File: src/rtl/ar_tag_allocator_if.sv
// AXI AR channel bundle: receiver modport consumes a request, sender modport produces one.
interface ar_if #(
  parameter int unsigned ID_WIDTH    = 4,
  parameter int unsigned ADDR_WIDTH  = 32,
  parameter int unsigned LEN_WIDTH   = 8,
  parameter int unsigned SIZE_WIDTH  = 3,
  parameter int unsigned BURST_WIDTH = 2,
  parameter int unsigned QOS_WIDTH   = 4
);
  logic                   valid;
  logic                   ready;
  logic [ID_WIDTH-1:0]    id;
  logic [ADDR_WIDTH-1:0]  addr;
  logic [LEN_WIDTH-1:0]   len;
  logic [SIZE_WIDTH-1:0]  size;
  logic [BURST_WIDTH-1:0] burst;
  logic [QOS_WIDTH-1:0]   qos;

  modport receiver (input valid, id, addr, len, size, burst, qos, output ready);
  modport sender   (output valid, id, addr, len, size, burst, qos, input ready);
endinterface

File: src/rtl/ar_tag_allocator.sv
// Swaps each incoming AR id for a free internal tag, remembers the original id/len per tag,
// and holds tags busy until the response side releases them.
module ar_tag_allocator #(
  parameter int unsigned ID_WIDTH    = 4,
  parameter int unsigned ADDR_WIDTH  = 32,
  parameter int unsigned LEN_WIDTH   = 8,
  parameter int unsigned SIZE_WIDTH  = 3,
  parameter int unsigned BURST_WIDTH = 2,
  parameter int unsigned QOS_WIDTH   = 4,
  parameter int unsigned NUM_TAGS    = 8,
  localparam int unsigned TAG_W      = (NUM_TAGS <= 2) ? 1 : $clog2(NUM_TAGS),
  localparam int unsigned CNT_W      = $clog2(NUM_TAGS + 1)
) (
  input  logic                 clk,
  input  logic                 rst_n,
  ar_if.receiver               ar_in,
  ar_if.sender                 ar_out,
  input  logic                 rel_valid,
  input  logic [TAG_W-1:0]     rel_tag,
  input  logic [TAG_W-1:0]     lut_tag,
  output logic [ID_WIDTH-1:0]  lut_orig_id,
  output logic [LEN_WIDTH-1:0] lut_len,
  output logic                 lut_busy,
  output logic [CNT_W-1:0]     outstanding,
  output logic                 full
);

  logic [NUM_TAGS-1:0]    r_busy;
  logic [ID_WIDTH-1:0]    r_orig_id [NUM_TAGS];
  logic [LEN_WIDTH-1:0]   r_len     [NUM_TAGS];
  logic [CNT_W-1:0]       r_cnt;

  logic                   r_out_valid;
  logic [ID_WIDTH-1:0]    r_out_id;
  logic [ADDR_WIDTH-1:0]  r_out_addr;
  logic [LEN_WIDTH-1:0]   r_out_len;
  logic [SIZE_WIDTH-1:0]  r_out_size;
  logic [BURST_WIDTH-1:0] r_out_burst;
  logic [QOS_WIDTH-1:0]   r_out_qos;

  logic [TAG_W-1:0]       w_alloc_tag;
  logic                   w_any_free;
  logic                   w_ready;
  logic                   w_push;
  logic                   w_pop;
  logic                   w_rel_eff;
  logic [NUM_TAGS-1:0]    w_push_mask;
  logic [NUM_TAGS-1:0]    w_rel_mask;

  // Lowest-index free tag; scanning downward lets the last hit win.
  always_comb begin
    w_alloc_tag = '0;
    for (int i = NUM_TAGS - 1; i >= 0; i--) begin
      if (~r_busy[i]) w_alloc_tag = TAG_W'(i);
    end
  end

  assign w_any_free  = |(~r_busy);
  assign w_ready     = w_any_free & (~r_out_valid | ar_out.ready);
  assign w_push      = ar_in.valid & w_ready;
  assign w_pop       = r_out_valid & ar_out.ready;
  assign w_rel_eff   = rel_valid & r_busy[rel_tag];
  assign w_push_mask = {{(NUM_TAGS-1){1'b0}}, w_push} << w_alloc_tag;
  assign w_rel_mask  = {{(NUM_TAGS-1){1'b0}}, w_rel_eff} << rel_tag;

  always_ff @(posedge clk or negedge rst_n) begin
    if (!rst_n) begin
      r_busy <= '0;
      r_cnt  <= '0;
    end else begin
      r_busy <= (r_busy & ~w_rel_mask) | w_push_mask;
      case ({w_push, w_rel_eff})
        2'b10:   r_cnt <= r_cnt + CNT_W'(1);
        2'b01:   r_cnt <= r_cnt - CNT_W'(1);
        default: r_cnt <= r_cnt;
      endcase
    end
  end

  // Per-tag record table; contents are meaningless while a tag is free.
  always_ff @(posedge clk) begin
    if (w_push) begin
      r_orig_id[w_alloc_tag] <= ar_in.id;
      r_len[w_alloc_tag]     <= ar_in.len;
    end
  end

  always_ff @(posedge clk or negedge rst_n) begin
    if (!rst_n) begin
      r_out_valid <= 1'b0;
      r_out_id    <= '0;
      r_out_addr  <= '0;
      r_out_len   <= '0;
      r_out_size  <= '0;
      r_out_burst <= '0;
      r_out_qos   <= '0;
    end else if (w_push) begin
      r_out_valid <= 1'b1;
      r_out_id    <= ID_WIDTH'(w_alloc_tag);
      r_out_addr  <= ar_in.addr;
      r_out_len   <= ar_in.len;
      r_out_size  <= ar_in.size;
      r_out_burst <= ar_in.burst;
      r_out_qos   <= ar_in.qos;
    end else if (w_pop) begin
      r_out_valid <= 1'b0;
    end
  end

  assign ar_in.ready  = w_ready;
  assign ar_out.valid = r_out_valid;
  assign ar_out.id    = r_out_id;
  assign ar_out.addr  = r_out_addr;
  assign ar_out.len   = r_out_len;
  assign ar_out.size  = r_out_size;
  assign ar_out.burst = r_out_burst;
  assign ar_out.qos   = r_out_qos;

  assign lut_orig_id = r_orig_id[lut_tag];
  assign lut_len     = r_len[lut_tag];
  assign lut_busy    = r_busy[lut_tag];
  assign outstanding = r_cnt;
  assign full        = &r_busy;

endmodule

File: src/flat_wrapper.sv
// flat-port wrapper written by rule: the top's interface ports become plain ports
module ar_tag_allocator_flat 
#(
  parameter int unsigned ID_WIDTH    = 4,
  parameter int unsigned ADDR_WIDTH  = 32,
  parameter int unsigned LEN_WIDTH   = 8,
  parameter int unsigned SIZE_WIDTH  = 3,
  parameter int unsigned BURST_WIDTH = 2,
  parameter int unsigned QOS_WIDTH   = 4,
  parameter int unsigned NUM_TAGS    = 8,
  localparam int unsigned TAG_W      = (NUM_TAGS <= 2) ? 1 : $clog2(NUM_TAGS),
  localparam int unsigned CNT_W      = $clog2(NUM_TAGS + 1)
)
  (clk, rst_n, rel_valid, rel_tag, lut_tag, lut_orig_id, lut_len, lut_busy, outstanding, full, ar_in_valid, ar_in_id, ar_in_addr, ar_in_len, ar_in_size, ar_in_burst, ar_in_qos, ar_in_ready, ar_out_valid, ar_out_id, ar_out_addr, ar_out_len, ar_out_size, ar_out_burst, ar_out_qos, ar_out_ready);
  ar_if #(.ID_WIDTH(ID_WIDTH), .ADDR_WIDTH(ADDR_WIDTH), .LEN_WIDTH(LEN_WIDTH), .SIZE_WIDTH(SIZE_WIDTH), .BURST_WIDTH(BURST_WIDTH), .QOS_WIDTH(QOS_WIDTH)) ar_in_i ();
  ar_if #(.ID_WIDTH(ID_WIDTH), .ADDR_WIDTH(ADDR_WIDTH), .LEN_WIDTH(LEN_WIDTH), .SIZE_WIDTH(SIZE_WIDTH), .BURST_WIDTH(BURST_WIDTH), .QOS_WIDTH(QOS_WIDTH)) ar_out_i ();
  input  logic clk;
  input  logic rst_n;
  input  logic rel_valid;
  input  logic [TAG_W-1:0] rel_tag;
  input  logic [TAG_W-1:0] lut_tag;
  output logic [ID_WIDTH-1:0] lut_orig_id;
  output logic [LEN_WIDTH-1:0] lut_len;
  output logic lut_busy;
  output logic [CNT_W-1:0] outstanding;
  output logic full;
  input wire logic [$bits(ar_in_i.valid)-1:0] ar_in_valid;
  input wire logic [$bits(ar_in_i.id)-1:0] ar_in_id;
  input wire logic [$bits(ar_in_i.addr)-1:0] ar_in_addr;
  input wire logic [$bits(ar_in_i.len)-1:0] ar_in_len;
  input wire logic [$bits(ar_in_i.size)-1:0] ar_in_size;
  input wire logic [$bits(ar_in_i.burst)-1:0] ar_in_burst;
  input wire logic [$bits(ar_in_i.qos)-1:0] ar_in_qos;
  output wire logic [$bits(ar_in_i.ready)-1:0] ar_in_ready;
  output wire logic [$bits(ar_out_i.valid)-1:0] ar_out_valid;
  output wire logic [$bits(ar_out_i.id)-1:0] ar_out_id;
  output wire logic [$bits(ar_out_i.addr)-1:0] ar_out_addr;
  output wire logic [$bits(ar_out_i.len)-1:0] ar_out_len;
  output wire logic [$bits(ar_out_i.size)-1:0] ar_out_size;
  output wire logic [$bits(ar_out_i.burst)-1:0] ar_out_burst;
  output wire logic [$bits(ar_out_i.qos)-1:0] ar_out_qos;
  input wire logic [$bits(ar_out_i.ready)-1:0] ar_out_ready;
  assign ar_in_i.valid = ar_in_valid;
  assign ar_in_i.id = ar_in_id;
  assign ar_in_i.addr = ar_in_addr;
  assign ar_in_i.len = ar_in_len;
  assign ar_in_i.size = ar_in_size;
  assign ar_in_i.burst = ar_in_burst;
  assign ar_in_i.qos = ar_in_qos;
  assign ar_in_ready = ar_in_i.ready;
  assign ar_out_valid = ar_out_i.valid;
  assign ar_out_id = ar_out_i.id;
  assign ar_out_addr = ar_out_i.addr;
  assign ar_out_len = ar_out_i.len;
  assign ar_out_size = ar_out_i.size;
  assign ar_out_burst = ar_out_i.burst;
  assign ar_out_qos = ar_out_i.qos;
  assign ar_out_i.ready = ar_out_ready;
  ar_tag_allocator #(.ID_WIDTH(ID_WIDTH), .ADDR_WIDTH(ADDR_WIDTH), .LEN_WIDTH(LEN_WIDTH), .SIZE_WIDTH(SIZE_WIDTH), .BURST_WIDTH(BURST_WIDTH), .QOS_WIDTH(QOS_WIDTH), .NUM_TAGS(NUM_TAGS)) u_core (.clk(clk), .rst_n(rst_n), .ar_in(ar_in_i), .ar_out(ar_out_i), .rel_valid(rel_valid), .rel_tag(rel_tag), .lut_tag(lut_tag), .lut_orig_id(lut_orig_id), .lut_len(lut_len), .lut_busy(lut_busy), .outstanding(outstanding), .full(full));
endmodule
File: config.mk
export PLATFORM = asap7
export DESIGN_NAME = ar_tag_allocator_flat
export DESIGN_NICKNAME = d
export VERILOG_FILES = /design/src/rtl/ar_tag_allocator_if.sv /design/src/rtl/ar_tag_allocator.sv /design/src/flat_wrapper.sv
export SDC_FILE = /design/constraint.sdc
export NUM_CORES = 1
export LEC_CHECK = 0
export ABC_CLOCK_PERIOD_IN_PS = 330
export BUFFER_PORTS_ARGS = -buffer_cell BUFx2_ASAP7_75t_R
export CAP_MARGIN = 15
export CELL_PAD_IN_SITES_DETAIL_PLACEMENT = 0
export CELL_PAD_IN_SITES_GLOBAL_PLACEMENT = 1
export CORE_MARGIN = 3
export CORE_UTILIZATION = 41
export CORNER = TC
export CTS_CLUSTER_DIAMETER = 10
export CTS_CLUSTER_SIZE = 28
export DETAILED_ROUTE_END_ITERATION = 12
export HOLD_SLACK_MARGIN = 6.0
export PLACE_DENSITY_LB_ADDON = 0.1
export SLEW_MARGIN = 20
export SYNTH_ARGS = -nofsm -noshare
export SYNTH_HDL_FRONTEND = slang
export SYNTH_SLANG_ARGS = --single-unit
File: constraint.sdc
# times in ps, capacitances in fF
create_clock -name clk -period 330 [get_ports clk]
set_clock_uncertainty 20 [all_clocks]
set_input_delay 33 -clock clk [delete_from_list [all_inputs] [get_ports clk]]
set_output_delay 33 -clock clk [all_outputs]
set_load 0.5 [all_outputs]
## Yosys cells after proc, flatten, opt, wreduce, memory -nomap -nowiden

Memory sizes are Yosys's and may differ from the RTL's.
Index checks and enable logic that the tools add are counted.

| cells by class | value |
|---|---|
| reductions and logical operators | 4 |
| $lt $le $gt $ge | 2 |
| $add $sub $neg | 2 |
| muxes and demuxes | 17 |
| shift operators | 2 |
| bitwise gates (word level) | 10 |
| equality and inequality tests | 2 |

Operator list:

| operator | count |
|---|---|
| $mux 3 | 8 |
| $not 8->8 | 2 |
| $shl 1x3->8 | 2 |
| $and 8x8->8 | 1 |
| $lt 3x4->1 const B | 2 |
| $or 8x8->8 | 1 |
| $pmux 4 s2 | 1 |
| $reduce_and 8->1 | 1 |
| $reduce_or 8->1 | 1 |
| $bmux 1 s3 | 2 |
| $mux 1 | 6 |
| $add 4x1->4 const B | 1 |
| $and 1x1->1 | 4 |
| $reduce_bool 2->1 | 2 |
| $sub 4x1->4 const B | 1 |
| $eq 2x1->1 const B | 1 |
| $eq 2x2->1 const B | 1 |
| $not 1->1 | 1 |
| $or 1x1->1 | 1 |

| storage, ports and cells | value |
|---|---|
| flip-flop bits (word level) | 65 |
| memories kept | 2 |
| bits in writable memories | 96 |
| output and inout port bits | 73 |

Memories:

| name | words | width | rd ports | clocked after memory_dff | wr ports | line | text |
|---|---|---|---|---|---|---|---|
| u_core.r_len | 8 | 8 | 1 | 0 | 1 | ar_tag_allocator.sv:30 | `logic [LEN_WIDTH-1:0] r_len [NUM_TAGS];` |
| u_core.r_orig_id | 8 | 4 | 1 | 0 | 1 | ar_tag_allocator.sv:29 | `logic [ID_WIDTH-1:0] r_orig_id [NUM_TAGS];` |

## Depth between registers and ports, before layout

| depth | value |
|---|---|
| word-level depth | 10 |
| depth in mapped cells | 9 |
| mapped depth without buffers | 8 |

## Least setup slack after synthesis

Ideal clock, no wire load.

| timing | value |
|---|---|
| path type | register to register |
| from | reg u_core.r_busy[1] |
| to | reg u_core.r_cnt[1], in the netlist u_core.outstanding[1] |
| setup slack | -17.3 ps |
| data required time | 287.8 ps |
| path buffers | 1 |
| data arrival time | 305.1 ps |
| stages on the path, launching flop included | 9 |
| cell sequence | DFFASRHQNx1 -> BUFx6f -> OR4x2 -> OAI21x1 -> AND3x1 -> FAx1 -> INVx1 -> OR3x1 -> AND4x1 |

| between the ends | value |
|---|---|
| cells in the longest elaborated chain, start to end | 6 |

RTL lines:

| item | line | text |
|---|---|---|
| start, declared | ar_tag_allocator.sv:28 | `logic [NUM_TAGS-1:0] r_busy;` |
| start signal, assigned | ar_tag_allocator.sv:71 | `r_busy <= (r_busy & ~w_rel_mask) \| w_push_mask;` |
| branches (longest 6 deep; another with $pmux 4 s2) | -- |  |
| end signal, assigned | ar_tag_allocator.sv:73 | `2'b10: r_cnt <= r_cnt + CNT_W'(1);` |
| end signal, assigned | ar_tag_allocator.sv:74 | `2'b01: r_cnt <= r_cnt - CNT_W'(1);` |
| end signal, assigned | ar_tag_allocator.sv:75 | `default: r_cnt <= r_cnt;` |
| end, declared | ar_tag_allocator.sv:31 | `logic [CNT_W-1:0] r_cnt;` |

Parallel ways; which one is timed is not known. The select of a mux whose other input is x is not followed.
A chain may end at the register's enable or synchronous reset.

## Worst setup path after layout

| timing | value |
|---|---|
| from | reg u_core.r_busy[7] |
| to | mem u_core.r_orig_id[6][0] |

| between the ends | value |
|---|---|
| cells in the longest elaborated chain, start to end | 8 |

RTL lines:

| item | line | text |
|---|---|---|
| $mux 3 (8 in a row) | ar_tag_allocator.sv:54 | `if (~r_busy[i]) w_alloc_tag = TAG_W'(i);` |
| end, declared | ar_tag_allocator.sv:29 |  |

Several ways; a longest one is shown, not always the timed one.

==> impl_metrics.ini <==
[cells_and_area]
layout_commonest_cell = BUFx2
design_area_um2 = 153
drive_gt1_frac = 0.478
syn_to_final_growth_pct = 34.0
finalNetCount = 1365
fin_cells = 1433
final_cell_mix = BUFx2 (322), INVx1 (131), AO21x1 (115), DFFHQNx1 (96), NAND2x1 (74)
antenna_cells = 0

[sta]
fmax_ghz = 2.87
drv_slew = 0
slew_headroom = 0.572
setup_ws_ps = -18.3
finalCritPeriodShare = 1.06
tns_ps = -475
period_needed_ps = 348
hold_viol_final = 0
final-setup-viol-count = 59
rsz0062_at_grt = yes
worst_pin_slew_ps = 137

[pwr]
powerDensity_nw_per_um2 = 16700
power_leakage_nw = 128
vdd_drop_max_mv = 5.32

[global_routing]
overflow = 0
grt_use_total = 0.0732
grt_pass1_vias = 8260
grt_max_degree = 55
grt_pass1_wl_um = 4710

[setup_path]
worst-path-max-fanout = 6
regToRegSetupSlack_ps = -18
arrival_ps = 400
start_kind = flip-flop
required_ps = 381
critPathKind = flip-flop to flip-flop
cp-end-kind = flip-flop

[clock_tree]
cts_tree = done
cts_root_buf = BUFx4
cts_buffer_depth = 2
clock_latency_ps = 85
htree_levels = 4
clock-sinks = 161
cts.clk_slew.worst_paths_ps = 18
numCtsBuffers = 17

[routing]
wl_um = 3210
dr_total_vias = 9228
vias_per_cell = 6.44
drt-initial-drc-count = 198
antenna_left = 0
drc = 0
wl_per_cell_um = 2.24
dr.pass1.iters = 4

[floorplanning]
fp.dieH_um = 22.7
start_util = 0.424
core-area_um2 = 269
num_rows = 60
dieArea_um2 = 515
fp.dieW_um = 22.7
ioPinCount = 137

[place]
port_buffers = 135
dp.cells = 1171
place_congestion = 0.545
placed_cell_area_um2 = 129
dp.final_hpwl_um = 2090

[job]
maxCapViolations = 0

[yosys]
ys_seq_elements = 161
seq_area_frac_synth = 0.461
yosysWarningCount = 1
synth_area_um2 = 114
synthCells = 879
avgSynthCellArea_um2 = 0.130
ys_types = 34

[min_path]
hold_path.class = input port to flip-flop

[status]
status = complete, but fails checks
violations = setup timing
synth_stat cells:
library cell / count / area [um2]
INVx1: 132 / 5.77
AO21x1: 115 / 10.1
DFFHQNx1: 96 / 28.0
NAND2x1: 74 / 6.47
DFFASRHQNx1: 65 / 24.6
BUFx2: 55 / 4.01
AND2x2: 51 / 4.46
OA21x2: 51 / 5.21
AND3x1: 50 / 4.37
OA211x2: 39 / 4.55
NOR2x1: 26 / 2.27
OAI21x1: 22 / 2.57
OR3x1: 19 / 1.66
OR2x2: 17 / 1.49
AO21x2: 16 / 1.63
AND4x1: 9 / 0.919
BUFx6f: 8 / 1.17
AOI21x1: 5 / 0.583
NAND2x2: 4 / 0.583
XNOR2x2: 4 / 0.642
BUFx12f: 3 / 0.787
BUFx3: 3 / 0.262
OR4x1: 3 / 0.306
OR5x1: 2 / 0.233
AND3x2: 1 / 0.102
AO32x1: 1 / 0.117
AOI22x1: 1 / 0.146
FAx1: 1 / 0.204
NAND3x2: 1 / 0.292
NOR3x2: 1 / 0.292
OA222x2: 1 / 0.175
OR4x2: 1 / 0.117
TIEHIx1: 1 / 0.0437
TIELOx1: 1 / 0.0437
flip-flops by register name, indices dropped and copies added (netlist names), 3 cells and up:
name                count
u_core.outstanding      4
u_core.r_len           64
u_core.ar_out.id        3
u_core.r_orig_id       32
u_core.ar_out.size      3
u_core.ar_out.len       8
u_core.ar_out.qos       4
u_core.ar_out.addr     32
u_core.r_busy           8
critical path, stage by stage, from the launching register on:
cell	delay [ps]
DFFASRHQNx1	70
BUFx3	26
NOR2x1	9
OR5x1	62
INVx1	22
AND3x4	39
BUFx6f	24
BUFx6f	17
AND3x1	25
AO21x2	17
kinds of logic after synthesis:
group           synth area share
simple gates               0.206
other cells             0.000766
buf+inv                    0.105
xor+xnor                 0.00562
compound gates             0.219
fa+ha+maj                0.00179
flops                      0.461
cell type report:
class,count,area [um2]
Clock buffer,20,3.89
Clock inverter,12,1.62
Fill cell,1459,116
Inverter,132,5.79
Multi-Input combinational cell,519,50.3
Sequential cell,161,52.6
Tap cell,120,3.50
Tie cell,66,2.89
Timing Repair Buffer,403,32.4
path summary, 6_finish.rpt:
path	endpoint	start	cells after the start
worst max-delay path	u_core.r_orig_id[6][0]$_DFFE_PP_	u_core.r_busy[7]$_DFF_PN0_	9
worst max register to register	u_core.r_orig_id[6][0]$_DFFE_PP_	u_core.r_busy[7]$_DFF_PN0_	9
worst min register to register	u_core.r_orig_id[6][3]$_DFFE_PP_	u_core.r_orig_id[6][3]$_DFFE_PP_	1
max in group asynchronous	u_core.ar_out.len[0]$_DFFE_PN0P_	rst_n	6
worst min-delay path	u_core.r_orig_id[3][3]$_DFFE_PP_	ar_in_id[3]	5
min in group asynchronous	u_core.ar_out.addr[20]$_DFFE_PN0P_	rst_n	6
where the power goes:
part / total [mW] / leakage [nW] / internal, mW / switching (mW)
Combinational: 1.03 / 87.4 / 0.559 / 0.473
Sequential: 1.02 / 33.1 / 0.897 / 0.121
Clock: 0.510 / 7.22 / 0.263 / 0.247
Total: 2.56 / 128 / 1.72 / 0.841
routing by layer:
| metal | vias to the layer above | track usage | routed length [um] |
|---|---|---|---|
| M1 | 3621 | - | - |
| M2 | 5030 | 0.156 | 1210 |
| M3 | 471 | 0.148 | 1530 |
| M4 | 106 | 0.0268 | 284 |
| M5 | 0 | 0.0261 | 184 |
| M6 | 0 | 0 | 0 |
| M7 | - | 0 | 0 |
per-stage QoR:
| stage | hold slack [ps] | total power, mW | setup slack [ps] | util |
|---|---|---|---|---|
| floorplan | -8.16 | 1.73 | -12.3 | - |
| global placement | 29.2 | 1.92 | -3.14 | 0.477 |
| detailed placement | 30.0 | 1.93 | -6.99 | 0.477 |
| CTS | 8.29 | 2.54 | -18.8 | 0.558 |
| global route | 6.37 | 2.65 | -27.4 | 0.568 |
| finish | 10.9 | 2.56 | -18.3 | 0.568 |
timing repair:
item	CTS	global route
cloned	4	4
pin swaps	22	25
hold buffers	191	0
gates resized for setup	16	19
endpoints found under the setup margin	33	69
endpoints found under the hold margin	189	0
setup buffers	15	16
No activity file was read; power rests on OpenSTA's default activity.
